## src/rtl/step_pulse_gen_pkg.sv

```systemverilog
// Shared definitions for the single-step pulse generator: key FSM encoding and width helper.
package step_pulse_gen_pkg;

    typedef enum logic [1:0] {
        IDLE    = 2'd0,
        PRESS   = 2'd1,
        HELD    = 2'd2,
        LOCKOUT = 2'd3
    } key_state_t;

    // Bits needed to hold 0..value-1, never less than one bit.
    function automatic int width_of(input int value);
        return (value <= 2) ? 1 : $clog2(value);
    endfunction

endpackage

```

## src/rtl/step_rate_div.sv

```systemverilog
// Free-run step divider: counts 0..RUN_DIV-1 while enabled, held at 0 otherwise.
module step_rate_div
    import step_pulse_gen_pkg::*;
#(
    parameter int RUN_DIV = 25000000
) (
    input  logic clk_sys,
    input  logic reset,
    input  logic enable,
    output logic tick
);

    localparam int DIV_W = width_of(RUN_DIV);
    localparam logic [DIV_W-1:0] DIV_LAST = DIV_W'(RUN_DIV - 1);

    logic [DIV_W-1:0] div_cnt;

    assign tick = enable && (div_cnt == DIV_LAST);

    always_ff @(posedge clk_sys) begin
        if (!reset || !enable) begin
            div_cnt <= '0;
        end else if (div_cnt == DIV_LAST) begin
            div_cnt <= '0;
        end else begin
            div_cnt <= div_cnt + 1'b1;
        end
    end

endmodule

```

## src/rtl/step_pulse_gen.sv

```systemverilog
// Turns debounced key presses (or the run-mode divider) into one-cycle CPU step enables.
//   state   | meaning
//   IDLE    | key released and lockout done; next press is accepted
//   PRESS   | press just accepted; single cycle, step pulse issued in manual mode
//   HELD    | key still down; no further pulses
//   LOCKOUT | key released; counting released cycles before re-arming
module step_pulse_gen
    import step_pulse_gen_pkg::*;
#(
    parameter int LOCKOUT_CYCLES = 16,
    parameter int RUN_DIV        = 25000000,
    parameter int CNT_W          = 16
) (
    input  logic             clk_sys,
    input  logic             reset,
    input  logic             debkey,
    input  logic             run_mode,
    output logic             cpu_step,
    output logic [CNT_W-1:0] step_count,
    output logic             key_busy
);

    localparam int LOCK_W = width_of(LOCKOUT_CYCLES);
    localparam logic [LOCK_W-1:0] LOCK_LAST = LOCK_W'(LOCKOUT_CYCLES - 1);

    key_state_t       state;
    logic [LOCK_W-1:0] lock_cnt;
    logic             run_tick;
    logic             step_next;

    step_rate_div #(
        .RUN_DIV (RUN_DIV)
    ) u_rate_div (
        .clk_sys (clk_sys),
        .reset   (reset),
        .enable  (run_mode),
        .tick    (run_tick)
    );

    // The !cpu_step term stops a divider tick and a fresh key press from
    // producing back-to-back pulses across a run_mode change.
    always_comb begin
        step_next = 1'b0;
        if (run_mode) begin
            step_next = run_tick;
        end else begin
            step_next = (state == IDLE) && !debkey && !cpu_step;
        end
    end

    always_ff @(posedge clk_sys) begin
        if (!reset) begin
            state      <= IDLE;
            lock_cnt   <= '0;
            cpu_step   <= 1'b0;
            step_count <= '0;
            key_busy   <= 1'b0;
        end else begin
            cpu_step   <= step_next;
            step_count <= step_count + CNT_W'(step_next);
            case (state)
                IDLE: begin
                    key_busy <= 1'b0;
                    if (!debkey) begin
                        state <= PRESS;
                    end
                end
                PRESS: begin
                    key_busy <= 1'b1;
                    state    <= HELD;
                end
                HELD: begin
                    key_busy <= 1'b1;
                    if (debkey) begin
                        lock_cnt <= '0;
                        state    <= LOCKOUT;
                    end
                end
                LOCKOUT: begin
                    if (!debkey) begin
                        lock_cnt <= '0;
                        state    <= HELD;
                    end else if (lock_cnt == LOCK_LAST) begin
                        lock_cnt <= '0;
                        key_busy <= 1'b0;
                        state    <= IDLE;
                    end else begin
                        lock_cnt <= lock_cnt + 1'b1;
                    end
                end
                default: begin
                    key_busy <= 1'b0;
                    state    <= IDLE;
                end
            endcase
        end
    end

endmodule

```

## config.mk

```make
export PLATFORM = ihp-sg13g2
export DESIGN_NAME = step_pulse_gen
export DESIGN_NICKNAME = d
export VERILOG_FILES = /design/src/rtl/step_pulse_gen_pkg.sv /design/src/rtl/step_rate_div.sv /design/src/rtl/step_pulse_gen.sv
export SDC_FILE = /design/constraint.sdc
export NUM_CORES = 1
export LEC_CHECK = 0
export ABC_AREA = 1
export CELL_PAD_IN_SITES_DETAIL_PLACEMENT = 1
export CELL_PAD_IN_SITES_GLOBAL_PLACEMENT = 1
export CORE_MARGIN = 20
export CORE_UTILIZATION = 44
export DETAILED_ROUTE_END_ITERATION = 10
export DONT_BUFFER_PORTS = 1
export PLACE_DENSITY = 0.88
export RECOVER_POWER = 100
export SETUP_SLACK_MARGIN = 0.05
export SLEW_MARGIN = 20
export SYNTH_ARGS = -nofsm -noshare
export SYNTH_HDL_FRONTEND = slang
export SYNTH_SLANG_ARGS = --single-unit
```

## constraint.sdc

```tcl
create_clock -name clk_sys -period 1.9 [get_ports clk_sys]
set_clock_uncertainty 0.2 [all_clocks]
set_input_delay 0.38 -clock clk_sys [delete_from_list [all_inputs] [get_ports clk_sys]]
set_output_delay 0.38 -clock clk_sys [all_outputs]
set_load 0.05 [all_outputs]
```

* Word-level counts from Yosys, hierarchy flattened
Cells that the tools add are included.
** Cells by class
- $add $sub $neg :: 3
- Equality and inequality tests :: 10
- Multiplexer cells :: 13
- Reduce and logical (&&, ||, !) cells :: 15
** Operator list (number)
- adder 25 x 1 -> 25 bit, second input constant :: 1
- == test 25 bit, second input constant :: 1
- adder 16 x 1 -> 16 bit :: 1
- 2-to-1 mux 4 bit :: 3
- 2-to-1 mux 2 bit :: 4
- != test 2 bit, second input constant :: 4
- one-hot mux 2 bit (4 select lines) :: 1
- one-hot mux 4 bit (2 select lines) :: 1
- adder 4 x 1 -> 4 bit, second input constant :: 1
- == test 2 bit, second input constant :: 2
- == test 4 bit, second input constant :: 1
- zero test 1 bit :: 4
- AND reduction 2 bit :: 2
- OR reduction 2 bit :: 2
- logical AND 1 bit :: 3
- 2-to-1 mux 1 bit :: 3
- != test 3 bit, second input constant :: 1
- one-hot mux 1 bit (3 select lines) :: 1
- AND reduction 3 bit :: 1
- == test 2 x 1 -> 1 bit, second input constant :: 1
- zero test 2 bit :: 1
- nonzero test 2 bit :: 1
- logical OR 1 bit :: 1
** Storage, ports and cells
- Bits in registers :: 49
- Input bits :: 4
- Output and inout bits :: 18
- Logic and storage cells :: 47

* Logic depth before layout (Yosys ltp)
Gate-level depths: netlist (run 1).
- Depth after elaboration :: 5
- Depth in mapped cells :: 19
- Depth with buffers taken out :: 19

* Hierarchy
Synthesis (run 1) repeated with hierarchy kept, for this count alone.
** Unflattened totals
- Cell total of the unflattened synthesis :: 273
- Area total of the unflattened synthesis :: 4240.3 um^2
** By module, submodules not included
- step_rate_div :: instances 1, cells an instance 146, area an instance 2222.6 um^2, seq. area each 1224.7 um^2
- step_pulse_gen :: instances 1, cells an instance 127, area an instance 2017.6 um^2, seq. area each 1175.7 um^2

* Worst setup path before layout (run 1)
No wires, ideal clock.
- Path type :: register to register
- From :: register u_rate_div.div_cnt[0]
- To :: register step_count[15]
- Library setup time :: 119 ps
- Arrival :: 1767 ps
- Required time :: 1581 ps
- Path slack :: -186 ps
- Stages on the path, launching flop included :: 16
- Buffers on the path :: 0
- Period minus slack after synthesis :: 2086 ps
- Cells stage by stage :: dfrbpq_1 -> nand2_2 -> nor2b_2 -> nand3_1 -> nor2b_2 -> nand2_2 -> nand2_2 -> nand4_1 -> nor3_2 -> nand4_1 -> nor3_2 -> nand4_1 -> nor3_2 -> nand2_2 -> nand2b_2 -> nor2b_2
** Between the ends
- Longest elaborated chain between the ends :: 4
** RTL lines
- start: declaration :: line step_rate_div.sv:16 : logic [DIV_W-1:0] div_cnt;
- start signal: assignment :: line step_rate_div.sv:26 : div_cnt <= div_cnt + 1'b1;
- == test 25 bit :: line step_rate_div.sv:18 : assign tick = enable && (div_cnt == DIV_LAST);
- logical AND 1 bit :: line step_rate_div.sv:18
- 2-to-1 mux 1 bit :: line step_pulse_gen.sv:44 : if (run_mode) begin
- adder 16 x 1 -> 16 bit :: line step_pulse_gen.sv:60 : step_count <= step_count + CNT_W'(step_next);
- end signal: assignment :: line step_pulse_gen.sv:60
- end: declaration :: line step_pulse_gen.sv:19 : output logic [CNT_W-1:0] step_count,
No other way between the ends.
A chain may end at the register's enable or synchronous reset.

* Worst setup path after layout (run 1)
- From :: register u_rate_div.div_cnt[2]
- To :: register step_count[14]
Same word-level chain as after synthesis.

==> results of run 1 <==
==> state kept, by name, summed over array words and instances (netlist names) <==
| name | count |
|---|---|
| cpu_step | 1 |
| u_rate_div.div_cnt | 25 |
| lock_cnt | 4 |
| step_count | 16 |
| state | 2 |
| key_busy | 1 |
==> stage by stage <==
step / instance area, sq um / power, W / hold slack [ns] / utilization (%)
4_1_cts: 5760 / 0.00192 / 0.0313 / 62.9
3_3_place_gp: 5040 / 0.00149 / 0.0870 / 55.0
2_1_floorplan: 4530 / 0.00147 / 0.0470 / -
3_5_place_dp: 5040 / 0.00149 / 0.0928 / 55.0
6_report: 5860 / 0.00197 / 0.0433 / 64.0
5_1_grt: 5860 / 0.00201 / 0.0234 / 64.0
==> critical path: cells and delay by family, from the launching register on <==
kind	cells	cell delay (ns)
compound gates	1	0.07
flops	1	0.21
buf+inv	3	0.37
simple gates	12	1.48
==> cell families (layout without fill, tap and decap cells) <==
family / count (synthesis) / in the layout / synth area share, %
buffers and inverters: 42 / 176 / 5.66
other: 1 / 49 / 0.174
AOI/OAI and AO/OA: 15 / 15 / 3.44
DFF: 49 / 49 / 57.6
and+or+nand+nor: 158 / 158 / 33.1
==> Yosys cell counts, drive strengths merged <==
cell type   n
nor2b      10
nand4       4
o21ai       5
nor2       56
nand2b      3
buf         4
or2         1
a221oi      1
and3        1
tiehi       1
inv        38
nand2      32
a21oi       8
nand3       4
nor3       43
nor4        2
and2        2
dfrbpq     49
a22oi       1
==> per-layer routing <==
layer,share of wire [%],global-route usage (%),up-vias,wire length [um]
Metal4,11,0.862,6,1560
Metal1,-,-,1194,-
Metal2,55,26.5,1332,7940
Metal3,34,10.9,190,4900
Metal5,0.39,0,-,57
==> final timing paths <==
kind                                     from                   endpoint
min reg2reg          lock_cnt[3]$_SDFFE_PN0P_   lock_cnt[3]$_SDFFE_PN0P_
min                                     reset  step_count[14]$_SDFF_PN0_
max reg2reg  u_rate_div.div_cnt[2]$_SDFF_PP0_  step_count[14]$_SDFF_PN0_
max          u_rate_div.div_cnt[2]$_SDFF_PP0_  step_count[14]$_SDFF_PN0_
==> power by group <==
part | internal [W] | switching (W)
Combinational | 0.0000217 | 0.0000624
Sequential | 0.00140 | 0.00000909
Clock | 0.000187 | 0.000284
Total | 0.00161 | 0.000355
==> final cells by class <==
| type | count | area, sq um | share of cell area [%] |
|---|---|---|---|
| clock inverters | 7 | 38.1 | 0.650 |
| inverters | 38 | 232 | 3.96 |
| repair buffers | 122 | 982 | 16.7 |
| clock buffers | 9 | 131 | 2.23 |
| tie cells | 49 | 356 | 6.06 |
| multi-input cells | 173 | 1710 | 29.2 |
| flip-flops and latches | 49 | 2410 | 41.2 |
==> what timing repair did <==
action | in CTS | in global routing
hold endpoints to repair | 0 | 0
endpoints found under the setup margin | 17 | 37
cloned | 0 | 0
setup buffers | 59 | 16
gates resized for setup | 34 | 39
pin swaps | 14 | 19
==> metrics.csv, run 1 <==
stage,metric,value,unit
grt,pin count of the biggest net entering global routing,9,
layout,Finished Layout Cells,447,
logic_synthesis,Synth top area share,57.6,%
grt,vias in the first global route,2659,
cts,Clock Latency Late Sink,0.24,ns
pwr,Pleak,179,nW
layout,NumNets Final,446,
setup_path,crit path kind,flip-flop to flip-flop,
sta,Tcrit/Tclk final,129,%
floorplan,# IOs,22,
floorplan,die height,137,um
logic_synthesis,synth top area cells,"dfrbpq_1 58%, nor2_1 9.4%, nor3_1 8.5%, inv_1 5.0%, nand2_1 4.4%",
floorplan,core area,9160,sq um
sta,measured slew at the worst slew-check pin,0.325,ns
cts,TritonCTS Buffers,9,
layout,Filler Cells Inserted,636,
layout,layout cell share with drive strength beyond 1,22.8,%
routing,DRC violations left,0,
cts,clock sink total,49,
setup_path,"critical path, cell by cell",nor2b_2 > nand3_1 > nor2b_2 > nand2_2 > nand2_2 > nand4_1 > buf_2 > nor3_2 > nand4_1 > nor3_2 > nand4_1 > buf_2 > nor3_2 > buf_1 > o21ai_1 > nor2b_1,
setup_path,FF-to-FF setup slack,-0.55,ns
logic_synthesis,synthesized flop and latch total,49,
grt,initial antenna violation count,0,
layout,Layout area overhead,40.8,%
sta,RSZ-0062 raised after global routing,true,
layout,"leading cell type in the layout, fill and taps excluded",buf_1,
sta,Final Max Slew Viols,0,
floorplan,Site Rows,25,
floorplan,# Taps,0,
outcome,failing checks,setup timing,
setup_path,Critical Path Fanout Max,4,
setup_path,CP max stage cell,dfrbpq_1,
grt,gr ovfl total,0,
cts,"CTS clk-pin slew, worst paths",0.05,ns
routing,Pre-antenna DRT Iters,4,
grt,overall fraction of global-route tracks in use,9.01,%
routing,Post-DRT Antenna Nets,0,
worst_hold_path,Hold Crit Depth,2,
logic_synthesis,synthesized cell area,4160,sq um
outcome,status,"finished, violations left",
sta,count of final hold-check violations,0,
grt,global-route wire length before repair,18800,um
cts,CTS hold repair buffers,0,
worst_hold_path,Worst Hold Class,primary input to flip-flop,
logic_synthesis,count of different cell masters after synthesis,24,
placed_design,DP Cell Count,382,
placed_design,DP Wirelength,6290,um
cts,CTS H-tree lvls,3,
routing,initial DRC count,312,
placed_design,Setup WS pre-CTS,-0.278,ns
sta,Final setup viols,36,
layout,"commonest non-fill, non-tap cells in the layout","107 x buf_1, 49 x tiehi, 42 x nor2_1, 42 x dfrbpq_1, 33 x inv_1",
setup_path,crit-path max cell delay,0.21,ns
setup_path,Critical Path Start Type,flip-flop,
floorplan,die area,18800,sq um
logic_synthesis,syn_area_per_cell,15.7,sq um
routing,drt wl/cell,32.3,um
logic_synthesis,YS warnings,1,
sta,FMAX,409,MHz
flow_run,max_cap viols,0,
layout,ant diodes,0,
logic_synthesis,sequential share of the synthesized area,57.6,%
placed_design,Final GP Congestion,0.492,
setup_path,Required @ worst endpoint,1.81,ns
logic_synthesis,cell taking the most area after synthesis,dfrbpq_1,
cts,Clock Tree Root,buf_4,
sta,Worst slew margin,87.1,%
setup_path,CP arrival,2.36,ns
routing,routed via count,2722,
pwr,PD cells,335,nW/um^2
logic_synthesis,Synth Instances,265,
sta,pins over their fanout limit,0,
setup_path,Worst Reg-to-Reg Cells,16,
routing,vias per cell,6.09,
cts,Max Root-Sink Buffers,2,
sta,Total Neg Setup Slack,-7.85,ns
floorplan,Die W,137,um
floorplan,initial core utilization,45.4,%
setup_path,nature of the critical path endpoint,flip-flop,
placed_design,port bufs,0,
pwr,Peak VDD IR,0.00418,V
routing,final wirelength,14500,um
sta,Period minus WS final,2.45,ns
cts,CTS tree,done,
sta,post-route setup slack,-0.547,ns
Power figures use the tool's default switching activity.
==> run 2, diff against run 1 <==
- ABC_AREA: 1 -> not set
- CORE_UTILIZATION: 44 -> 45
- GPL_TIMING_DRIVEN: not set -> 0
==> run 2 against run 1 <==
  * The run now ends clean
  * Non-clock buffer count is 89 lower
  * Power fell by 1.6%
  * Via count is 4.8% lower
  * Utilization decreased by 10 points
  * Sequential power about the same
  * Largest power group unchanged
==> metrics.csv, run 2 <==
stage,metric,value,unit,change
outcome,status,"complete, no violations",,
logic_synthesis,count of different cell masters after synthesis,29,,+21%
sta,Tcrit/Tclk final,91.6,%,-37 points
grt,gr ovfl total,0,,unchanged
sta,Final Max Slew Viols,0,,unchanged
cts,"CTS clk-pin slew, worst paths",0.05,ns,about the same
setup_path,Critical Path End,step_count[8]$_SDFF_PN0_,,
logic_synthesis,synthesized cell area,5230,sq um,+26%
cts,CTS tree,done,,
logic_synthesis,sequential share of the synthesized area,45.9,%,-12 points
setup_path,"CP delay by family, top",buffers and inverters,,
pwr,Peak VDD IR,0.00418,V,about the same
setup_path,reg2reg start,state[1]$_SDFFE_PN0P_,,
logic_synthesis,ys flop type,dfrbpq_1,,
layout,NumNets Final,414,,-7.2%
sta,Worst slew margin,84.7,%,-2.3 points
pwr,Tot Pwr,0.00193,W,-1.6%
routing,initial DRC count,169,,-46%
setup_path,crit-path most repeated cell,buf_1,,
layout,biggest regs,"u_rate_div.div_cnt: 25 flops, step_count: 16 flops, lock_cnt: 4 flops",,
routing,routed via count,2590,,-4.8%
placed_design,Setup WS pre-CTS,0.0287,ns,+0.306 ns
worst_hold_path,Hold Crit Depth,2,,unchanged
floorplan,core area,11000,sq um,+20%
grt,vias in the first global route,2674,,+0.56%
floorplan,die height,148,um,+7.7%
floorplan,# IOs,22,,unchanged
sta,RSZ-0062 raised after global routing,false,,
logic_synthesis,top post-synthesis cells by count,"49 x dfrbpq_1, 45 x nor2_1, 33 x nand3_1",,
grt,initial antenna violation count,0,,unchanged
layout,"Core Util, Final",53.6,%,-10 points
worst_hold_path,Worst Hold Class,primary input to flip-flop,,
setup_path,crit path kind,flip-flop to flip-flop,,
setup_path,FF-to-FF setup slack,0.16,ns,+0.71 ns
setup_path,"critical path, cell by cell",buf_2 > buf_1 > nor4_2 > nand3_1 > buf_1 > buf_2 > buf_4 > buf_1 > nand4_1 > nand3_1,,
pwr,switching part of the total,16.4,%,-1.7 points
pwr,Pleak,292,nW,+64%
setup_path,Required @ worst endpoint,1.82,ns,about the same
cts,TritonCTS Buffers,9,,unchanged
layout,Filler Cells Inserted,770,,+21%
logic_synthesis,cell taking the most area after synthesis,dfrbpq_1,,
routing,final wirelength,10100,um,-30%
logic_synthesis,YS warnings,1,,unchanged
placed_design,Final GP Congestion,0.463,,-6.0%
logic_synthesis,synthesized flop and latch total,49,,unchanged
cts,CTS H-tree lvls,3,,unchanged
setup_path,r2r endpoint,step_count[8]$_SDFF_PN0_,,
logic_synthesis,Synth top area share,45.9,%,-12 points
sta,count of final hold-check violations,0,,unchanged
setup_path,Worst Reg-to-Reg Cells,10,,-6
floorplan,initial core utilization,47.7,%,+2.2 points
routing,DRC violations left,0,,unchanged
sta,measured slew at the worst slew-check pin,0.383,ns,+0.0586 ns
cts,Clock Latency Late Sink,0.24,ns,about the same
setup_path,CP max stage cell,nor4_2,,
cts,Max Root-Sink Buffers,2,,unchanged
setup_path,Critical Path Start Type,flip-flop,,
grt,global-route wire length before repair,16400,um,-13%
routing,drt wl/cell,24.3,um,-25%
setup_path,Critical Path Start,state[1]$_SDFFE_PN0P_,,
grt,overall fraction of global-route tracks in use,6.55,%,-2.5 points
floorplan,Die W,148,um,+7.7%
floorplan,Site Rows,27,,+8.0%
logic_synthesis,synth top area cells,"dfrbpq_1 46%, nor2_1 6.2%, nand3_1 5.7%, nand4_1 4.6%, nand2_1 4.4%",,
cts,clock sink total,49,,unchanged
sta,Period minus WS final,1.74,ns,-0.708 ns
layout,Layout area overhead,12.5,%,
routing,Post-DRT Antenna Nets,0,,unchanged
sta,Hold Slack,0.0612,ns,+0.0179 ns
sta,Total Neg Setup Slack,0,ns,+7.85 ns
grt,pin count of the biggest net entering global routing,10,,+1
pwr,power share of the sequential group,73.8,%,+2.0 points
sta,Final setup viols,0,,-100%
sta,post-route setup slack,0.160,ns,+0.708 ns
floorplan,# Taps,0,,unchanged
setup_path,WP depth,10,,-6
logic_synthesis,Synth Instances,336,,+27%
pwr,PD cells,329,nW/um^2,-2.0%
sta,FMAX,575,MHz,+41%
setup_path,CP arrival,1.66,ns,-0.70 ns
placed_design,DP Wirelength,7620,um,+21%
setup_path,worst path bufs/invs,6,,+3
pwr,power share of the clock group,22.2,%,-1.8 points
setup_path,Critical Path Fanout Max,8,,+4
layout,max reg flops,25,,unchanged
layout,"commonest non-fill, non-tap cells in the layout","49 x dfrbpq_1, 49 x tiehi, 45 x nor2_1",,
layout,largest register by flop count,u_rate_div.div_cnt,,
routing,vias per cell,6.24,,+2.5%
routing,Pre-antenna DRT Iters,4,,unchanged
layout,layout cell share with drive strength beyond 1,5.54,%,-17 points
logic_synthesis,"count leader, synth",dfrbpq_1,,
logic_synthesis,syn_area_per_cell,15.6,sq um,-0.96%
pwr,switching pwr,0.000317,W,-11%
pwr,Comb power frac,4.0,%,-0.3 points
flow_run,max_cap viols,0,,unchanged
setup_path,crit-path max cell delay,0.19,ns,-0.02 ns
floorplan,die area,21800,sq um,+16%
layout,ant diodes,0,,unchanged
setup_path,nature of the critical path endpoint,flip-flop,,
cts,Clock Tree Root,buf_4,,
pwr,Pint,0.00162,W,+0.39%
sta,pins over their fanout limit,0,,unchanged
placed_design,port bufs,0,,unchanged
run 2: changes by cell type after synthesis, sizes merged, moves of 7 or more:
cell,before,now
nor2b,10,3
nand4,4,22
nand3b,0,7
nor3,43,15
nand3,4,33
buf,4,18
nor2,56,45
xor2,0,9
inv,38,7
and2,2,16
xnor2,0,16
nor4,2,10
run 2: per-layer routing:
layer   routed length (um)  up-vias  GRT usage, %
Metal1                   -     1328             -
Metal2                5300     1183          17.2
Metal3                4360       79          9.89
Metal4                 436        0        0.0641
Metal5                   0        -             0
run 2: timing repair:
| item | in CTS | in global routing |
|---|---|---|
| resized for setup | 1 | 2 |
| setup endpoints to repair | 3 | 26 |
| setup buffers | 0 | 1 |
| pin swaps | 0 | 2 |
| hold endpoints to repair | 0 | 1 |
| hold buffers | 0 | 1 |
run 2: logic make-up (layout without fill, tap and decap cells):
logic type             after synthesis  count (layout)  share of synthesized area [%]
AO/OA/AOI/OAI                       32              32                           6.38
AND/OR/NAND/NOR                    204             204                           35.6
buffers and inverters               25              56                           5.07
flip-flops                          49              49                           45.9
XOR/XNOR                            25              25                           6.94
other                                1              49                          0.139
run 2: how the worst min path moves through the flow:
stage / slack, ns / to / from
after floorplan: 0.08 / u_rate_div.div_cnt[0]$_SDFF_PP0_ / u_rate_div.div_cnt[0]$_SDFF_PP0_
after global placement: 0.1 / u_rate_div.div_cnt[0]$_SDFF_PP0_ / u_rate_div.div_cnt[0]$_SDFF_PP0_
after detailed placement: 0.12 / u_rate_div.div_cnt[20]$_SDFF_PP0_ / u_rate_div.div_cnt[20]$_SDFF_PP0_
after CTS: 0.02 / u_rate_div.div_cnt[5]$_SDFF_PP0_ / run_mode
after global routing: 0.05 / state[0]$_SDFFE_PN0P_ / debkey
final: 0.06 / state[0]$_SDFFE_PN0P_ / debkey
run 2: final cells by class:
class	count	area, sq um	share of cell area [%]
plain buffers	18	223	3.79
clock buffers	9	131	2.22
clock inverters	7	38.1	0.648
inverters	7	38.1	0.648
multi-input cells	261	2580	43.8
flip-flops and latches	49	2400	40.8
tie cells	49	356	6.04
repair buffers	15	120	2.04
run 2: stage by stage:
| stage | std cells | cell area, sq um |
|---|---|---|
| floorplan | 384 | 5580 |
| global placement | 384 | 5580 |
| detailed placement | 397 | 5670 |
| CTS | 413 | 5850 |
| global route | 415 | 5880 |
| finish | 415 | 5880 |
run 2: power by group through the flow:
stage               registers, W  clock network (W)  logic [W]
floorplan                0.00144                  0  0.0000530
global placement         0.00145                  0  0.0000655
detailed placement       0.00145                  0  0.0000722
CTS                      0.00143           0.000446  0.0000734
global route             0.00143           0.000485  0.0000865
finish                   0.00143           0.000430  0.0000766
==> run 3, diff against run 2 <==
- CORE_UTILIZATION: 45 -> 46
- PLACE_DENSITY: 0.88 -> 0.89
- SLEW_MARGIN: 20 -> not set
- SYNTH_HIERARCHICAL: not set -> 1
==> run 3 against run 2 <==
  * Die area is 5.2% lower
  * Sequential share of layout area increased by 0.95 points
  * First-iteration DRC count increased by 14%
  * Register-to-register slack worse by 0.04 ns
  * Maximum frequency shrank 2.1%
  * Utilization grew 3.0 points
  * Power is 0.23% lower
  * Cell count fell by 7.2%
  * Cell area fell by 1.9%
  * Setup slack got worse by 0.037 ns
  * Highest routed layer unchanged
==> metrics.csv, run 3 <==
stage,metric,value,unit,change
outcome,status,"complete, no violations",,
floorplan,Site Rows,26,,-3.7%
layout,"Core Util, Final",56.6,%,+3.0 points
pwr,PD cells,334,nW/um^2,+1.7%
cts,TritonCTS Buffers,9,,unchanged
grt,pin count of the biggest net entering global routing,10,,unchanged
logic_synthesis,largest family of logic cells by synthesized area,simple AND/OR/NAND/NOR gates,,
logic_synthesis,Compound-Gate Fraction of Synth Area,11.1,%,+4.7 points
worst_hold_path,Worst Hold Path EP,state[0]$_SDFFE_PN0P_,,
placed_design,Final GP Congestion,0.487,,+5.1%
cts,Clock Latency Late Sink,0.24,ns,about the same
logic_synthesis,Synth top area share,48.3,%,+2.4 points
worst_hold_path,Worst Hold Class,primary input to flip-flop,,
routing,DRC violations left,0,,unchanged
grt,initial antenna violation count,0,,unchanged
pwr,Pleak,259,nW,-12%
cts,CTS H-tree lvls,3,,unchanged
worst_hold_path,Hold Path Origin,reset,,
logic_synthesis,xor/xnor cell area share of the yosys netlist,4.38,%,-2.6 points
logic_synthesis,cell taking the most area after synthesis,dfrbpq_1,,
cts,"CTS clk-pin slew, worst paths",0.05,ns,about the same
grt,gr ovfl total,0,,unchanged
layout,Filler Cells Inserted,694,,-9.9%
cts,Clock Tree Root,buf_4,,
routing,drt wl/cell,25.4,um,+4.7%
cts,CTS hold repair buffers,0,,unchanged
floorplan,die area,20700,sq um,-5.2%
floorplan,# Taps,0,,unchanged
routing,Pre-antenna DRT Iters,4,,unchanged
cts,Max Root-Sink Buffers,2,,unchanged
logic_synthesis,mux share of post-synthesis cell area,2.56,%,+2.6 points
setup_path,reg2reg start,u_rate_div/div_cnt[12]$_SDFF_PP0_,,
sta,FMAX,563,MHz,-2.1%
routing,routed via count,2346,,-9.4%
grt,global-route wire length before repair,15800,um,-3.9%
layout,ant diodes,0,,unchanged
routing,WL Metal4,242,um,-44%
layout,largest register by flop count,u_rate_div/div_cnt,,
floorplan,die height,144,um,-2.6%
sta,RSZ-0062 raised after global routing,false,,
logic_synthesis,YS warnings,4,,+3
sta,Tcrit/Tclk final,93.5,%,+2.0 points
cts,CTS tree,done,,
logic_synthesis,sequential share of the synthesized area,48.3,%,+2.4 points
setup_path,Critical Path Fanout Max,5,,-3
logic_synthesis,synthesized cell area,4970,sq um,-5.0%
placed_design,DP Wirelength,7250,um,-4.8%
floorplan,Die W,144,um,-2.6%
flow_run,max_cap viols,0,,unchanged
floorplan,core area,10200,sq um,-7.1%
setup_path,Critical Path Start Type,flip-flop,,
logic_synthesis,synth top area cells,"dfrbpq_1 48%, o21ai_1 4.4%, nand4_1 4.2%, nor3_1 3.5%, or3_1 3.3%",,
sta,Hold Slack,0.0187,ns,-0.0425 ns
layout,"commonest non-fill, non-tap cells in the layout","49 x tiehi, 44 x dfrbpq_1, 34 x buf_1",,
grt,overall fraction of global-route tracks in use,6.91,%,+0.36 points
logic_synthesis,count of different cell masters after synthesis,34,,+17%
layout,layout cell share with drive strength beyond 1,8.57,%,+3.0 points
routing,initial DRC count,193,,+14%
sta,measured slew at the worst slew-check pin,0.337,ns,-0.0463 ns
setup_path,crit path kind,flip-flop to flip-flop,,
logic_synthesis,top post-synthesis cells by count,"49 x dfrbpq_1, 24 x o21ai_1, 19 x nand4_1, 19 x nor3_1, 18 x nand2_1",,
setup_path,CP arrival,1.70,ns,+0.04 ns
layout,Layout area overhead,16.2,%,
routing,vias per cell,6.09,,-2.4%
routing,final wirelength,9800,um,-2.9%
layout,biggest regs,"u_rate_div/div_cnt: 25 flops, step_count: 16 flops, lock_cnt: 4 flops",,
pwr,Peak VDD IR,0.00324,V,-22%
setup_path,Worst Reg-to-Reg Cells,9,,-1
setup_path,r2r endpoint,step_count[15]$_SDFF_PN0_,,
setup_path,FF-to-FF setup slack,0.12,ns,-0.04 ns
worst_hold_path,Hold Crit Depth,2,,unchanged
routing,Metal2 WL,5780,um,+9.0%
logic_synthesis,simple-gate area share of the yosys netlist,27.7,%,-7.9 points
layout,"leading cell type in the layout, fill and taps excluded",tiehi,,
logic_synthesis,Synth Instances,291,,-13%
floorplan,initial core utilization,48.7,%,+1.1 points
sta,pins over their fanout limit,0,,unchanged
setup_path,nature of the critical path endpoint,flip-flop,,
logic_synthesis,syn_area_per_cell,17.1,sq um,+9.7%
sta,Final Max Slew Viols,0,,unchanged
sta,count of final hold-check violations,0,,unchanged
layout,max reg flops,25,,unchanged
sta,Worst slew margin,86.6,%,+1.8 points
routing,Metal3 wire len,3780,um,-13%
routing,Post-DRT Antenna Nets,0,,unchanged
logic_synthesis,synthesized flop and latch total,49,,unchanged
logic_synthesis,"count leader, synth",dfrbpq_1,,
sta,Total Neg Setup Slack,0,ns,unchanged
logic_synthesis,ys flop type,dfrbpq_1,,
setup_path,Required @ worst endpoint,1.83,ns,about the same
grt,vias in the first global route,2407,,-10%
floorplan,# IOs,22,,unchanged
sta,Final setup viols,0,,unchanged
placed_design,port bufs,0,,unchanged
cts,clock sink total,49,,unchanged
layout,NumNets Final,384,,-7.2%
sta,Period minus WS final,1.78,ns,+0.0372 ns
## run 3: logic make-up (layout without fill, tap and decap cells)
group,Yosys count,in the layout
buffers and inverters,27,74
other,2,49
AO/OA/AOI/OAI,53,53
XOR/XNOR,15,15
multiplexers,7,7
flip-flops,49,49
AND/OR/NAND/NOR,138,138
## run 3: metrics by stage
stage / std cells / area [sq um] / setup slack [ns] / power (W)
after floorplan: 338 / 5310 / 0.0982 / 0.00149
after global placement: 338 / 5310 / -0.130 / 0.00150
after detailed placement: 353 / 5420 / -0.480 / 0.00151
after CTS: 384 / 5770 / 0.0592 / 0.00194
after global routing: 385 / 5770 / 0.0232 / 0.00199
final: 385 / 5770 / 0.123 / 0.00193
## run 3: worst max-delay path by stage
stage | endpoint | depth (start not counted) | slack [ns] | from
floorplan | step_count[5]$_SDFF_PN0_ | 10 | 0.1 | u_rate_div/div_cnt[1]$_SDFF_PP0_
global placement | step_count[15]$_SDFF_PN0_ | 10 | -0.13 | u_rate_div/div_cnt[0]$_SDFF_PP0_
detailed placement | step_count[2]$_SDFF_PN0_ | 13 | -0.48 | u_rate_div/div_cnt[0]$_SDFF_PP0_
CTS | step_count[15]$_SDFF_PN0_ | 11 | 0.06 | u_rate_div/div_cnt[3]$_SDFF_PP0_
global route | step_count[15]$_SDFF_PN0_ | 10 | 0.02 | u_rate_div/div_cnt[0]$_SDFF_PP0_
finish | step_count[15]$_SDFF_PN0_ | 9 | 0.12 | u_rate_div/div_cnt[12]$_SDFF_PP0_
## run 3: layout make-up
class	count	area, sq um	area share (%)
flip-flops and latches	49	2410	41.7
multi-input cells	213	2280	39.5
tie cells	49	356	6.16
repair buffers	31	283	4.90
plain buffers	15	209	3.62
clock buffers	9	131	2.26
inverters	12	65.3	1.13
clock inverters	7	38.1	0.660
## run 3: timing repair
action                     CTS  global route
setup buffers               15             2
pin swaps                    8             6
gates resized for setup     14             5
setup endpoints to repair   32            29
## run 3: worst max-delay path, stage by stage, from the launching register on
cell      delay (ns)
dfrbpq_1        0.24
and2_1          0.13
nand4_1         0.17
nor4_2          0.20
and2_1          0.13
and2_1          0.10
a21o_1          0.09
buf_8           0.08
nand4_1         0.14
mux2_1          0.17
## run 3: report_power, final
part / internal [W] / switching [W]
clock network: 0.000186 / 0.000246
logic: 0.0000330 / 0.0000458
registers: 0.00140 / 0.0000164
## run 3: routing by layer
metal   vias to the layer above  track usage, %  share of wire [%]
Metal1                     1238               -                  -
Metal2                     1063            19.5                 59
Metal3                       45            9.35                 39
Metal4                        0               0                2.5
Metal5                        -               0                  0
